### config.mk
export PLATFORM = ihp-sg13g2
export DESIGN_NAME = spi_sensor_reader
export DESIGN_NICKNAME = d
export VERILOG_FILES = /design/src/rtl/spi_sensor_pkg.sv /design/src/rtl/spi_sclk_gen.sv /design/src/rtl/spi_sensor_reader.sv
export SDC_FILE = /design/constraint.sdc
export NUM_CORES = 1
export LEC_CHECK = 0
export BUFFER_PORTS_ARGS = -buffer_cell sg13g2_buf_2
export CAP_MARGIN = 20
export CORE_MARGIN = 25
export CORE_UTILIZATION = 40
export DETAILED_ROUTE_END_ITERATION = 7
export SETUP_SLACK_MARGIN = 0.4
export SLEW_MARGIN = 10
export SYNTH_ARGS = -nofsm -noshare
export SYNTH_HDL_FRONTEND = slang
export SYNTH_HIERARCHICAL = 1
export SYNTH_SLANG_ARGS = --single-unit
### constraint.sdc
create_clock -name clk -period 1.7 [get_ports clk]
set_clock_uncertainty 0.05 [all_clocks]
set_input_delay 0.34 -clock clk [delete_from_list [all_inputs] [get_ports clk]]
set_output_delay 0.34 -clock clk [all_outputs]
set_load 0.05 [all_outputs]
### src/rtl/spi_sensor_pkg.sv
// Shared types and defaults for the SPI sensor reader.
// States, default timing, and the field-width helper.
package spi_sensor_pkg;

  typedef enum logic [2:0] {
    IDLE,
    SETUP,
    SHIFT,
    HOLD,
    GAP
  } state_t;

  localparam int DEF_FRAME_BITS = 16;
  localparam int DEF_DATA_MSB   = 11;
  localparam int DEF_DATA_LSB   = 4;
  localparam int DEF_CLK_DIV    = 2;
  localparam int DEF_CS_SETUP   = 2;
  localparam int DEF_CS_HOLD    = 2;
  localparam int DEF_GAP_CYCLES = 4;

  function automatic int data_w(input int msb, input int lsb);
    return msb - lsb + 1;
  endfunction

endpackage

### src/rtl/spi_sclk_gen.sv
// SCLK divider: toggles every CLK_DIV cycles while enabled.
// Edge pulses coincide with the clk edge that flips sclk.
module spi_sclk_gen #(
  parameter int CLK_DIV = 2
) (
  input  logic clk,
  input  logic rst,
  input  logic en,
  input  logic clr,
  output logic sclk,
  output logic rise_pulse,
  output logic fall_pulse
);

  localparam int CW = (CLK_DIV > 1) ? $clog2(CLK_DIV) : 1;

  logic [CW-1:0] cnt;
  logic          tc;

  assign tc         = en && (cnt == CW'(CLK_DIV - 1));
  assign rise_pulse = tc && !sclk;
  assign fall_pulse = tc && sclk;

  always_ff @(posedge clk) begin
    if (rst || clr) begin
      cnt  <= '0;
      sclk <= 1'b1;
    end else if (en) begin
      if (tc) begin
        cnt  <= '0;
        sclk <= ~sclk;
      end else begin
        cnt <= cnt + 1'b1;
      end
    end
  end

endmodule

### src/rtl/spi_sensor_reader.sv
// Receive-only SPI master: frames a sensor read and hands
// the extracted field to the consumer via valid/ready.
module spi_sensor_reader
  import spi_sensor_pkg::*;
#(
  parameter int FRAME_BITS = DEF_FRAME_BITS,
  parameter int DATA_MSB   = DEF_DATA_MSB,
  parameter int DATA_LSB   = DEF_DATA_LSB,
  parameter int CLK_DIV    = DEF_CLK_DIV,
  parameter int CS_SETUP   = DEF_CS_SETUP,
  parameter int CS_HOLD    = DEF_CS_HOLD,
  parameter int GAP_CYCLES = DEF_GAP_CYCLES,
  localparam int DATA_W    = data_w(DATA_MSB, DATA_LSB)
) (
  input  logic                  clk,
  input  logic                  rst,
  input  logic                  start,
  input  logic                  continuous,
  output logic                  busy,
  output logic                  cs_n,
  output logic                  sclk,
  input  logic                  miso,
  output logic [DATA_W-1:0]     data,
  output logic [FRAME_BITS-1:0] raw,
  output logic                  data_valid,
  input  logic                  data_ready,
  output logic                  overrun,
  output logic [15:0]           frame_cnt
);

  localparam int BW = $clog2(FRAME_BITS + 1);

  if (FRAME_BITS < 2 || FRAME_BITS > 32) begin : g_bad_fb
    $error("FRAME_BITS must be 2..32");
  end
  if (DATA_MSB >= FRAME_BITS) begin : g_bad_msb
    $error("DATA_MSB must be below FRAME_BITS");
  end
  if (DATA_LSB > DATA_MSB || DATA_LSB < 0) begin : g_bad_lsb
    $error("DATA_LSB must be 0..DATA_MSB");
  end
  if (CLK_DIV < 1 || CS_SETUP < 1 ||
      CS_HOLD < 1 || GAP_CYCLES < 1) begin : g_bad_tim
    $error("timing parameters must be >= 1");
  end

  state_t                state;
  logic [15:0]           cnt;
  logic [BW-1:0]         bit_cnt;
  logic [FRAME_BITS-1:0] sr;
  logic                  rise;
  logic                  in_shift;

  assign in_shift = (state == SHIFT);

  spi_sclk_gen #(
    .CLK_DIV(CLK_DIV)
  ) u_sclk (
    .clk       (clk),
    .rst       (rst),
    .en        (in_shift),
    .clr       (!in_shift),
    .sclk      (sclk),
    .rise_pulse(rise),
    .fall_pulse()
  );

  always_ff @(posedge clk) begin
    if (rst) begin
      state      <= IDLE;
      busy       <= 1'b0;
      cs_n       <= 1'b1;
      cnt        <= '0;
      bit_cnt    <= '0;
      sr         <= '0;
      raw        <= '0;
      data       <= '0;
      data_valid <= 1'b0;
      overrun    <= 1'b0;
      frame_cnt  <= '0;
    end else begin
      if (data_valid && data_ready) data_valid <= 1'b0;
      unique case (state)
        IDLE: begin
          if (start) begin
            state <= SETUP;
            cs_n  <= 1'b0;
            busy  <= 1'b1;
            cnt   <= '0;
          end
        end
        SETUP: begin
          if (cnt == 16'(CS_SETUP - 1)) begin
            state <= SHIFT;
            cnt   <= '0;
          end else begin
            cnt <= cnt + 1'b1;
          end
        end
        SHIFT: begin
          if (rise) begin
            sr <= {sr[FRAME_BITS-2:0], miso};
            if (bit_cnt == BW'(FRAME_BITS - 1)) begin
              bit_cnt <= '0;
              state   <= HOLD;
            end else begin
              bit_cnt <= bit_cnt + 1'b1;
            end
          end
        end
        HOLD: begin
          if (cnt == 16'(CS_HOLD - 1)) begin
            cnt        <= '0;
            cs_n       <= 1'b1;
            raw        <= sr;
            data       <= sr[DATA_MSB:DATA_LSB];
            data_valid <= 1'b1;
            frame_cnt  <= frame_cnt + 1'b1;
            // a same-edge accept consumes the old sample
            if (data_valid && !data_ready) overrun <= 1'b1;
            if (continuous) begin
              state <= GAP;
            end else begin
              state <= IDLE;
              busy  <= 1'b0;
            end
          end else begin
            cnt <= cnt + 1'b1;
          end
        end
        GAP: begin
          if (cnt == 16'(GAP_CYCLES - 1)) begin
            state <= SETUP;
            cs_n  <= 1'b0;
            cnt   <= '0;
          end else begin
            cnt <= cnt + 1'b1;
          end
        end
        default: state <= IDLE;
      endcase
    end
  end

endmodule

==> impl_results.md, run 1 <==
* Initial core utilization at 41.8%
* TAP cells at 0
* Achievable Freq at 732 MHz
* Post-Syn Area at 0.00714 sq mm
* Nets at 604
* Drt pass-1 iters at 4
* Metal3 wire length at 5780 um
* Number of global-route vias before repair at 3294
* Sequential fraction of the synthesis area at 53.5%
* TritonCTS sink count at 78
* Setup TNS at 0 ns
* Unrepaired setup endpoints after global routing: true
* Top Layer Used: Metal4
* Final period utilization at 80.4%
* DRT antenna net count at 0
* Critical path class: flop to flop
* Skew-Pair Late Insertion Delay at 0.34 ns
* Pwr Density at 435 mW/mm^2
* # diodes at 0
* Avg WL per Cell at 20.7 um
* Routability Congestion at 0.523
* Core Region at 0.0171 sq mm
* Hold Path Class: input pin to flop
* Status: finished, violations left
* Most common library cell in the layout ignoring fill and taps: tiehi
* XOR/XNOR Fraction of Synth Area at 5.08%
* TritonCTS clock tree: done
* H-tree depth at 4
* Largest net degree at the start of global routing at 17
* Crit-path max FO at 7
* Proportion of layout cells with a drive suffix above 1 at 26.5%
* Post-DP HPWL at 9280 um
* Clock Tree Root: buf_4
* Ys flop type: dfrbpq_1
* Slowest cell on the critical path: and4_1
* Area of the die at 0.0337 sq mm
* Slew margin rel. at 90.9%
* Worst-path clk slew at 0.04 ns
* Synth Instances at 418
* Peak per-stage delay on the critical path at 0.21 ns
* Row count at 34
* Critical path startpoint category: flop
* Max-fanout violation count at 1
* Area fraction in compound gates after synthesis at 9.55%
* YS warnings at 4
* Tightest Pin Transition at 0.227 ns
* Number of CTS-inserted buffers at 17
* Avg Cell Area, Syn at 17.1 sq um
* Fin crit period at 1.37 ns
* Clock Path Buffers at 2
* Largest family of logic cells by synthesized area: simple AND/OR/NAND/NOR gates
* Most frequent cells in the layout: 78 x tiehi, 62 x dfrbpq_1, 62 x buf_1, 60 x nand2_1, 58 x buf_2
* DR vias/cell at 5.35
* Simple-gate share of the synthesized area at 25.9%
* Layout area overhead at 27.3%
* Cell variety after synth at 36
* Metal2 wire length at 6620 um
* Setup crit end kind: flop
* Width of the die at 184 um
* Via count at 3269
* First-pass GRT wire length at 20100 um
* Routed WL at 12700 um
* Final Hold Viols at 0
* Hold Slack at 0.132 ns
* Max-cap viol count at 0
* Failing checks: fanout limit
* Worst EP arrival at 1.53 ns
* GR Util All Layers at 5.18%
* Initial DRC count at 168
* IO Port Bufs at 50
* Seq cells post-synth at 78
* Initial antenna violation count at 0
* CP required at 1.86 ns
* Final Max Tran Viols at 0
* Final setup fails at 0
* Multiplexer share of the synthesized area at 0.508%
* DRC at 0
* CTS Hold Bufs at 0
* Metal4 Wirelength at 263 um
* Critical-path cell list: nor4_2 > and4_1 > nand3_1 > buf_4 > buf_1 > or3_1 > a21oi_2
* Die H at 184 um
* Maximum vdd drop at 15.2 mV
* Grt ovf at 0
* IO Pins at 51
* Pleak at 544 nW
[through the flow]
stage	cells	worst slack, ns	power, W	instance area [sq um]	util (%)
2_1_floorplan	494	0.404	0.00261	7730	-
3_3_place_gp	541	0.168	0.00264	8110	47.5
3_5_place_dp	541	0.182	0.00265	8110	47.5
4_1_cts	591	0.385	0.00397	8830	51.7
5_1_grt	611	0.249	0.00409	9090	53.2
6_report	611	0.333	0.00395	9090	53.2
[worst paths after layout]
kind | start | end | slack, ns | depth (start not counted)
worst max-delay path | cnt[9] | frame_cnt[11] | 0.33 | 7
worst min-delay path | continuous | state[2] | 0.13 | 3
worst max register to register | cnt[9] | frame_cnt[11] | 0.33 | 7
worst min register to register | overrun | overrun | 0.23 | 2
[worst max-delay path: cells and delay by family (launching register included)]
kind / cells / cell delay (ns)
compound gates: 1 / 0.07
flops: 1 / 0.19
simple gates: 4 / 0.70
buf+inv: 2 / 0.23
[cell type report]
class	instances	area [sq um]
Clock inverter	2	10.9
Sequential cell	78	3850
Multi-Input combinational cell	291	3020
Tie cell	78	566
Fill cell	964	8000
Inverter	14	81.6
Clock buffer	30	486
Timing Repair Buffer	118	1070
[cell families after synthesis]
kind of cell | count (synthesis)
AOI/OAI and AO/OA | 62
xor gates and xnor gates | 25
DFF | 78
buffers and inverters | 47
other | 2
and+or+nand+nor | 202
muxes | 2
[flip-flops by register name (all words and copies together) (netlist names)]
signal,count
cs_n,1
overrun,1
busy,1
sr,16
u_sclk/cnt,1
bit_cnt,5
data,7
u_sclk/sclk,1
cnt,16
raw,9
state,3
data_valid,1
frame_cnt,16
[timing repair]
action / 4_1_cts / 5_1_grt
gates cloned: 0 / 0
resized for setup: 26 / 22
pin swaps: 13 / 33
endpoints found under the setup margin: 58 / 64
setup buffers: 18 / 20
[synthesized netlist by cell type (all sizes together), types with 3 or more instances]
library cell	count	share of area, %
xnor2	13	2.6
buf	33	4.1
nand2	78	8.7
nor3	14	2.1
nor2	38	3.9
or2	4	0.53
o21ai	11	1.4
a21oi	45	7.0
nor2b	5	0.69
dfrbpq	78	54
a221oi	4	0.81
and4	3	0.64
and3	3	0.53
or3	9	1.6
and2	8	1.0
xor2	12	2.4
inv	14	1.1
nand4	14	2.1
nand3	14	1.8
nor4	9	1.8
[power by group]
part / switching (W) / internal, W / total [W]
registers: 0.00000995 / 0.00249 / 0.00250
clock network: 0.000507 / 0.000798 / 0.00131
logic: 0.0000980 / 0.0000473 / 0.000145
[metal layers]
layer,vias to the layer above,track usage (%)
Metal4,0,0
Metal1,1761,-
Metal5,-,0
Metal2,1448,12.6
Metal3,60,8.53
Power figures use the tool's default switching activity.
==> inputs of run 2 (changes only) <==
clock period = 1.4 ns   (was 1.7 ns; I/O delays follow)
==> run 2 against run 1 <==
Against the previous run: the flow still finishes with violations (fanout limit); routed wire length increased by 11%; combinational power increased by 59%; worst setup slack got worse by 0.20 ns; register-to-register slack got worse by 0.20 ns; via count increased by 4.0%; first-iteration DRC count increased by 6.0%; final cell count increased by 7.2%; largest cell class unchanged; largest power group unchanged.
==> impl_results.md, run 2 (synthesis gave the netlist of run 1 again) <==
* Psw at 0.000780 W
* Skew-Pair Late Insertion Delay at 0.33 ns
* DRC at 0
* Initial antenna violation count at 0
* Hold Path Class: input pin to flop
* Worst-path clk slew at 0.04 ns
* Tot Pwr at 0.00487 W
* Most common library cell in the layout ignoring fill and taps: buf_1
* Avg WL per Cell at 21.5 um
* TritonCTS clock tree: done
* Via count at 3399
* IO Pins at 51
* Number of global-route vias before repair at 3425
* Layout area overhead at 49.5%
* # diodes at 0
* TritonCTS sink count at 78
* Critical path startpoint category: flop
* Slew margin rel. at 88.7%
* H-tree depth at 4
* Metal2 wire length at 8170 um
* Failing checks: fanout limit
* Final Hold Viols at 0
* Internal cell power at 0.00409 W
* Number of CTS-inserted buffers at 17
* Die H at 184 um
* Routability Congestion at 0.514
* IO Port Bufs at 50
* Pleak at 492 nW
* Final Max Tran Viols at 0
* Grt ovf at 0
* Post-Place Setup Slack at 0.0659 ns
* Combinational Power Share at 4.7%
* Crit-path max FO at 5
* Min setup slack post-route at 0.134 ns
* Setup crit end kind: flop
* Post-DP HPWL at 9700 um
* Critical path class: flop to flop
* Core Region at 0.0171 sq mm
* Final period utilization at 90.5%
* Metal3 wire length at 5570 um
* Fill cells at 840
* Max-fanout violation count at 1
* Unrepaired setup endpoints after global routing: true
* GR Util All Layers at 5.61%
* Clock share of power at 32.8%
* Most frequent cells in the layout: 91 x buf_1, 78 x tiehi, 77 x buf_8, 49 x dfrbpq_2, 47 x nand2_2
* Switch share at 16.0%
* Nets at 648
* TAP cells at 0
* Row count at 34
* Initial DRC count at 178
* CP required at 1.56 ns
* Max-cap viol count at 0
* Drt pass-1 iters at 6
* Largest regs: cnt x16, frame_cnt x16, sr x16
* DRT antenna net count at 0
* Worst EP arrival at 1.43 ns
* Fin crit period at 1.27 ns
* Width of the die at 184 um
* Clock Path Buffers at 2
* Proportion of layout cells with a drive suffix above 1 at 40.3%
* Reg2reg start: cnt[9]
* Status: finished, violations left
* DR vias/cell at 5.19
* Design Area, Final at 0.0107 sq mm
* Hold Crit Start: rst
* Maximum vdd drop at 7.61 mV
* Sequential power share at 62.5%
* Setup TNS at 0 ns
* Metal4 Wirelength at 317 um
* Area of the die at 0.0337 sq mm
* Routed WL at 14100 um
* Clock Tree Root: buf_4
* Critical Path Start: cnt[9]
* Dpl cell area at 0.00837 sq mm
* Pwr Density at 456 mW/mm^2
* Final setup fails at 0
* Tightest Pin Transition at 0.283 ns
* Initial core utilization at 41.8%
* Achievable Freq at 790 MHz
* First-pass GRT wire length at 21900 um
* Hold Slack at 0.0484 ns
* Largest net degree at the start of global routing at 17
run 2: changes by cell type in the layout (fill, tap and decap cells not counted), moves of 16 or more:
cell | previous run | this run
buf_2 | 58 | 17
dfrbpq_2 | 16 | 49
nand2_1 | 60 | 31
nand2_2 | 18 | 47
a21oi_1 | 25 | 9
a21oi_2 | 20 | 36
buf_1 | 62 | 91
buf_8 | 19 | 77
dfrbpq_1 | 62 | 29
run 2: power by group through the flow:
stage | Sequential [W] | Clock [W] | Combinational (W)
after global routing | 0.00304 | 0.00172 | 0.000254
final | 0.00304 | 0.00160 | 0.000231
after global placement | 0.00307 | 0 | 0.000151
after floorplan | 0.00307 | 0 | 0.000110
after detailed placement | 0.00307 | 0 | 0.000154
after CTS | 0.00304 | 0.00163 | 0.000194
run 2: critical path, cell delays in order (launching register included):
cell	delay [ns]
dfrbpq_2	0.19
nor4_2	0.17
and4_1	0.21
nand3_1	0.12
buf_2	0.14
nor3_2	0.08
mux2_1	0.18
run 2: per-stage QoR:
step                      util [%]  instances
after floorplan                  -        494
after global placement        49.0        552
after detailed placement      49.0        552
after CTS                     60.0        626
after global routing          62.5        655
final                         62.5        655
run 2: timing repair:
item,in CTS,in global routing
pin swaps,37,23
resized for setup,185,37
hold buffers,0,0
setup endpoints to repair,120,121
setup buffers,42,29
run 2: final timing paths:
check	endpoint	slack [ns]	cells past startpoint
worst min register to register	overrun	0.25	2
worst max register to register	frame_cnt[4]	0.13	6
worst max-delay path	frame_cnt[4]	0.13	6
worst min-delay path	state[2]	0.05	2
run 2: final cells by class:
type / count / area, sq um / area share, %
Clock inverter: 2 / 10.9 / 0.102
Tie cell: 78 / 566 / 5.30
Clock buffer: 30 / 486 / 4.55
Inverter: 14 / 81.6 / 0.765
Timing Repair Buffer: 162 / 2340 / 21.9
Sequential cell: 78 / 3910 / 36.6
Multi-Input combinational cell: 291 / 3280 / 30.7
run 2: per-layer routing:
metal | GRT usage [%] | share of wire [%] | up-vias
Metal5 | 0 | 0 | -
Metal4 | 0.0797 | 2.3 | 0
Metal3 | 8.17 | 40 | 52
Metal2 | 14.9 | 58 | 1497
Metal1 | - | - | 1850
==> inputs of run 3 (changes only) <==
SYNTH_HIERARCHICAL = not set   (was 1)
==> run 3 against run 2 <==
Against the previous run: the flow still finishes with violations (fanout limit); maximum frequency decreased by 4.8%; largest power group unchanged; final cell count increased by 5.6%; sequential share of layout area decreased by 2.1 points; register-to-register slack got worse by 0.06 ns; die area increased by 0.94%; via count increased by 9.1%; combinational power increased to 3.5 times the previous value; synthesized cell count increased by 4.5%.
==> impl_results.md, run 3 <==
* Status: finished, violations left
* Failing checks: fanout limit
* Psw at 0.00106 W
* Core Region at 0.0177 sq mm
* Top cell type's share of synthesized area at 52.8%
* Most common library cell in the layout ignoring fill and taps: buf_1
* Ys flop type: dfrbpq_1
* Peak per-stage delay on the critical path at 0.20 ns
* Area of the die at 0.0340 sq mm
* Crit-path max FO at 7
* Sequential fraction of the synthesis area at 52.8%
* IO Pins at 51
* TAP cells at 0
* Largest area contributor in the netlist: dfrbpq_1
* Worst EP arrival at 1.49 ns
* Clock Path Buffers at 2
* Synth Instances at 437
* Number of CTS-inserted buffers at 17
* DRC at 0
* Hold Crit Start: miso
* Die H at 184 um
* Final Hold Viols at 0
* CP required at 1.56 ns
* TritonCTS sink count at 78
* Width of the die at 184 um
* Via count at 3707
* Post-DP HPWL at 10400 um
* Post-Place Setup Slack at 0.00417 ns
* Combinational Power Share at 14.4%
* Worst-path clk slew at 0.03 ns
* Avg WL per Cell at 23.1 um
* Proportion of layout cells with a drive suffix above 1 at 42.6%
* Final Core Density at 64.0%
* Min setup slack post-route at 0.0693 ns
* Max-fanout violation count at 1
* Row count at 35
* Final Max Tran Viols at 0
* Most frequent cells in the layout: 92 x buf_1, 85 x buf_8, 78 x tiehi, 50 x dfrbpq_2, 49 x nand2_2
* Fill cells at 843
* Crit path top cell by count: buf_2
* Reg2reg start: cnt[10]
* IO Port Bufs at 50
* DRT antenna net count at 0
* Fin crit period at 1.33 ns
* Largest net degree at the start of global routing at 17
* Metal3 wire length at 6040 um
* GR Util All Layers at 6.10%
* Setup TNS at 0 ns
* Seq cells post-synth at 78
* Routed WL at 16000 um
* Nets at 685
* First-pass GRT wire length at 23900 um
* Number of global-route vias before repair at 3641
* Final period utilization at 95.1%
* Routability Congestion at 0.512
* TritonCTS clock tree: done
* Slowest cell on the critical path: dfrbpq_2
* Layout area overhead at 56.9%
* Commonest cells in the netlist: 78 x dfrbpq_1, 71 x nand2_1, 40 x nor2_1
* Clock Tree Root: buf_4
* Maximum vdd drop at 8.46 mV
* Skew-Pair Late Insertion Delay at 0.33 ns
* Achievable Freq at 751 MHz
* Clock share of power at 28.6%
* DR vias/cell at 5.36
* Count leader, synth: dfrbpq_1
* Setup crit end kind: flop
* Drt pass-1 iters at 4
* Metal4 Wirelength at 592 um
* Grt ovf at 0
* Sequential power share at 57.0%
* Critical path startpoint category: flop
* Tightest Pin Transition at 0.242 ns
* Switch share at 19.2%
* Initial core utilization at 40.8%
* Tot Pwr at 0.00554 W
* Final setup fails at 0
* Max-cap viol count at 0
* Largest regs: cnt x16, frame_cnt x16, sr x16
* Initial antenna violation count at 0
* Critical Path Start: cnt[10]
* Pleak at 505 nW
* Post-Syn Area at 0.00723 sq mm
* H-tree depth at 4
* Initial DRC count at 337
* YS warnings at 1
* Internal cell power at 0.00448 W
* Cell variety after synth at 36
* Metal2 wire length at 9330 um
* Slew margin rel. at 90.3%
* Critical path class: flop to flop
* Critical-path cell list: nor4_2 > buf_2 > and3_1 > nand4_1 > buf_2 > buf_1 > xnor2_1 > nor2_1
* Hold Path Class: input pin to flop
* Hold Slack at 0.0741 ns
* Top Layer Used: Metal4
* Unrepaired setup endpoints after global routing: true
* Pwr Density at 488 mW/mm^2
* Synth top area cells: dfrbpq_1 53%, nand2_1 7.1%, xnor2_1 5.0%
* # diodes at 0
* Avg Cell Area, Syn at 16.5 sq um
[run 3: cell type report]
type	instances	area [sq um]	area share [%]
tie cells	78	566	4.99
clock inverters	2	10.9	0.0960
clock buffers	30	486	4.29
repair buffers	183	2770	24.4
multi-input cells	310	3540	31.2
inverters	11	61.7	0.544
flip-flops and latches	78	3910	34.5
[run 3: path summary, 6_finish.rpt]
path / endpoint / slack, ns / cells after the start
max: frame_cnt[12] / 0.07 / 8
min: sr[0] / 0.07 / 3
max reg2reg: frame_cnt[12] / 0.07 / 8
min reg2reg: u_sclk.cnt / 0.22 / 1
[run 3: power by group through the flow]
stage / clock (W) / combinational (W) / sequential (W)
final: 0.00159 / 0.000800 / 0.00316
after global routing: 0.00173 / 0.000861 / 0.00316
after CTS: 0.00162 / 0.000649 / 0.00315
after detailed placement: 0 / 0.000441 / 0.00317
after global placement: 0 / 0.000432 / 0.00317
after floorplan: 0 / 0.000331 / 0.00319
[run 3: logic make-up (layout without fill, tap and decap cells)]
| logic type | Yosys count | count (layout) | share of synthesized area, % |
|---|---|---|---|
| flops | 78 | 78 | 52.8 |
| other cells | 1 | 78 | 0.100 |
| simple gates | 222 | 222 | 27.7 |
| compound gates | 58 | 58 | 8.25 |
| mux | 1 | 1 | 0.251 |
| buf+inv | 48 | 226 | 5.02 |
| xor+xnor | 29 | 29 | 5.82 |
[run 3: what timing repair did]
item                       4_1_cts  5_1_grt
hold buffers                     0        0
setup buffers                   53       36
gates resized for setup        183       90
pin swaps                       39       51
setup endpoints to repair      120      117
[run 3: per-stage QoR]
step	area, sq um	instances
final	11300	692
after global routing	11300	692
after CTS	10500	656
after detailed placement	8530	571
after global placement	8530	571
after floorplan	8080	514
[run 3: critical path: cells and delay by family, from the launching register on]
kind	cells	cell delay, ns
XOR/XNOR	1	0.09
AND/OR/NAND/NOR	4	0.52
buffers and inverters	3	0.36
flip-flops	1	0.20
[run 3: metal layers]
| metal | GRT usage [%] | vias up |
|---|---|---|
| Metal1 | - | 1955 |
| Metal2 | 16.7 | 1639 |
| Metal3 | 8.57 | 113 |
| Metal4 | 0.0265 | 0 |
| Metal5 | 0 | - |
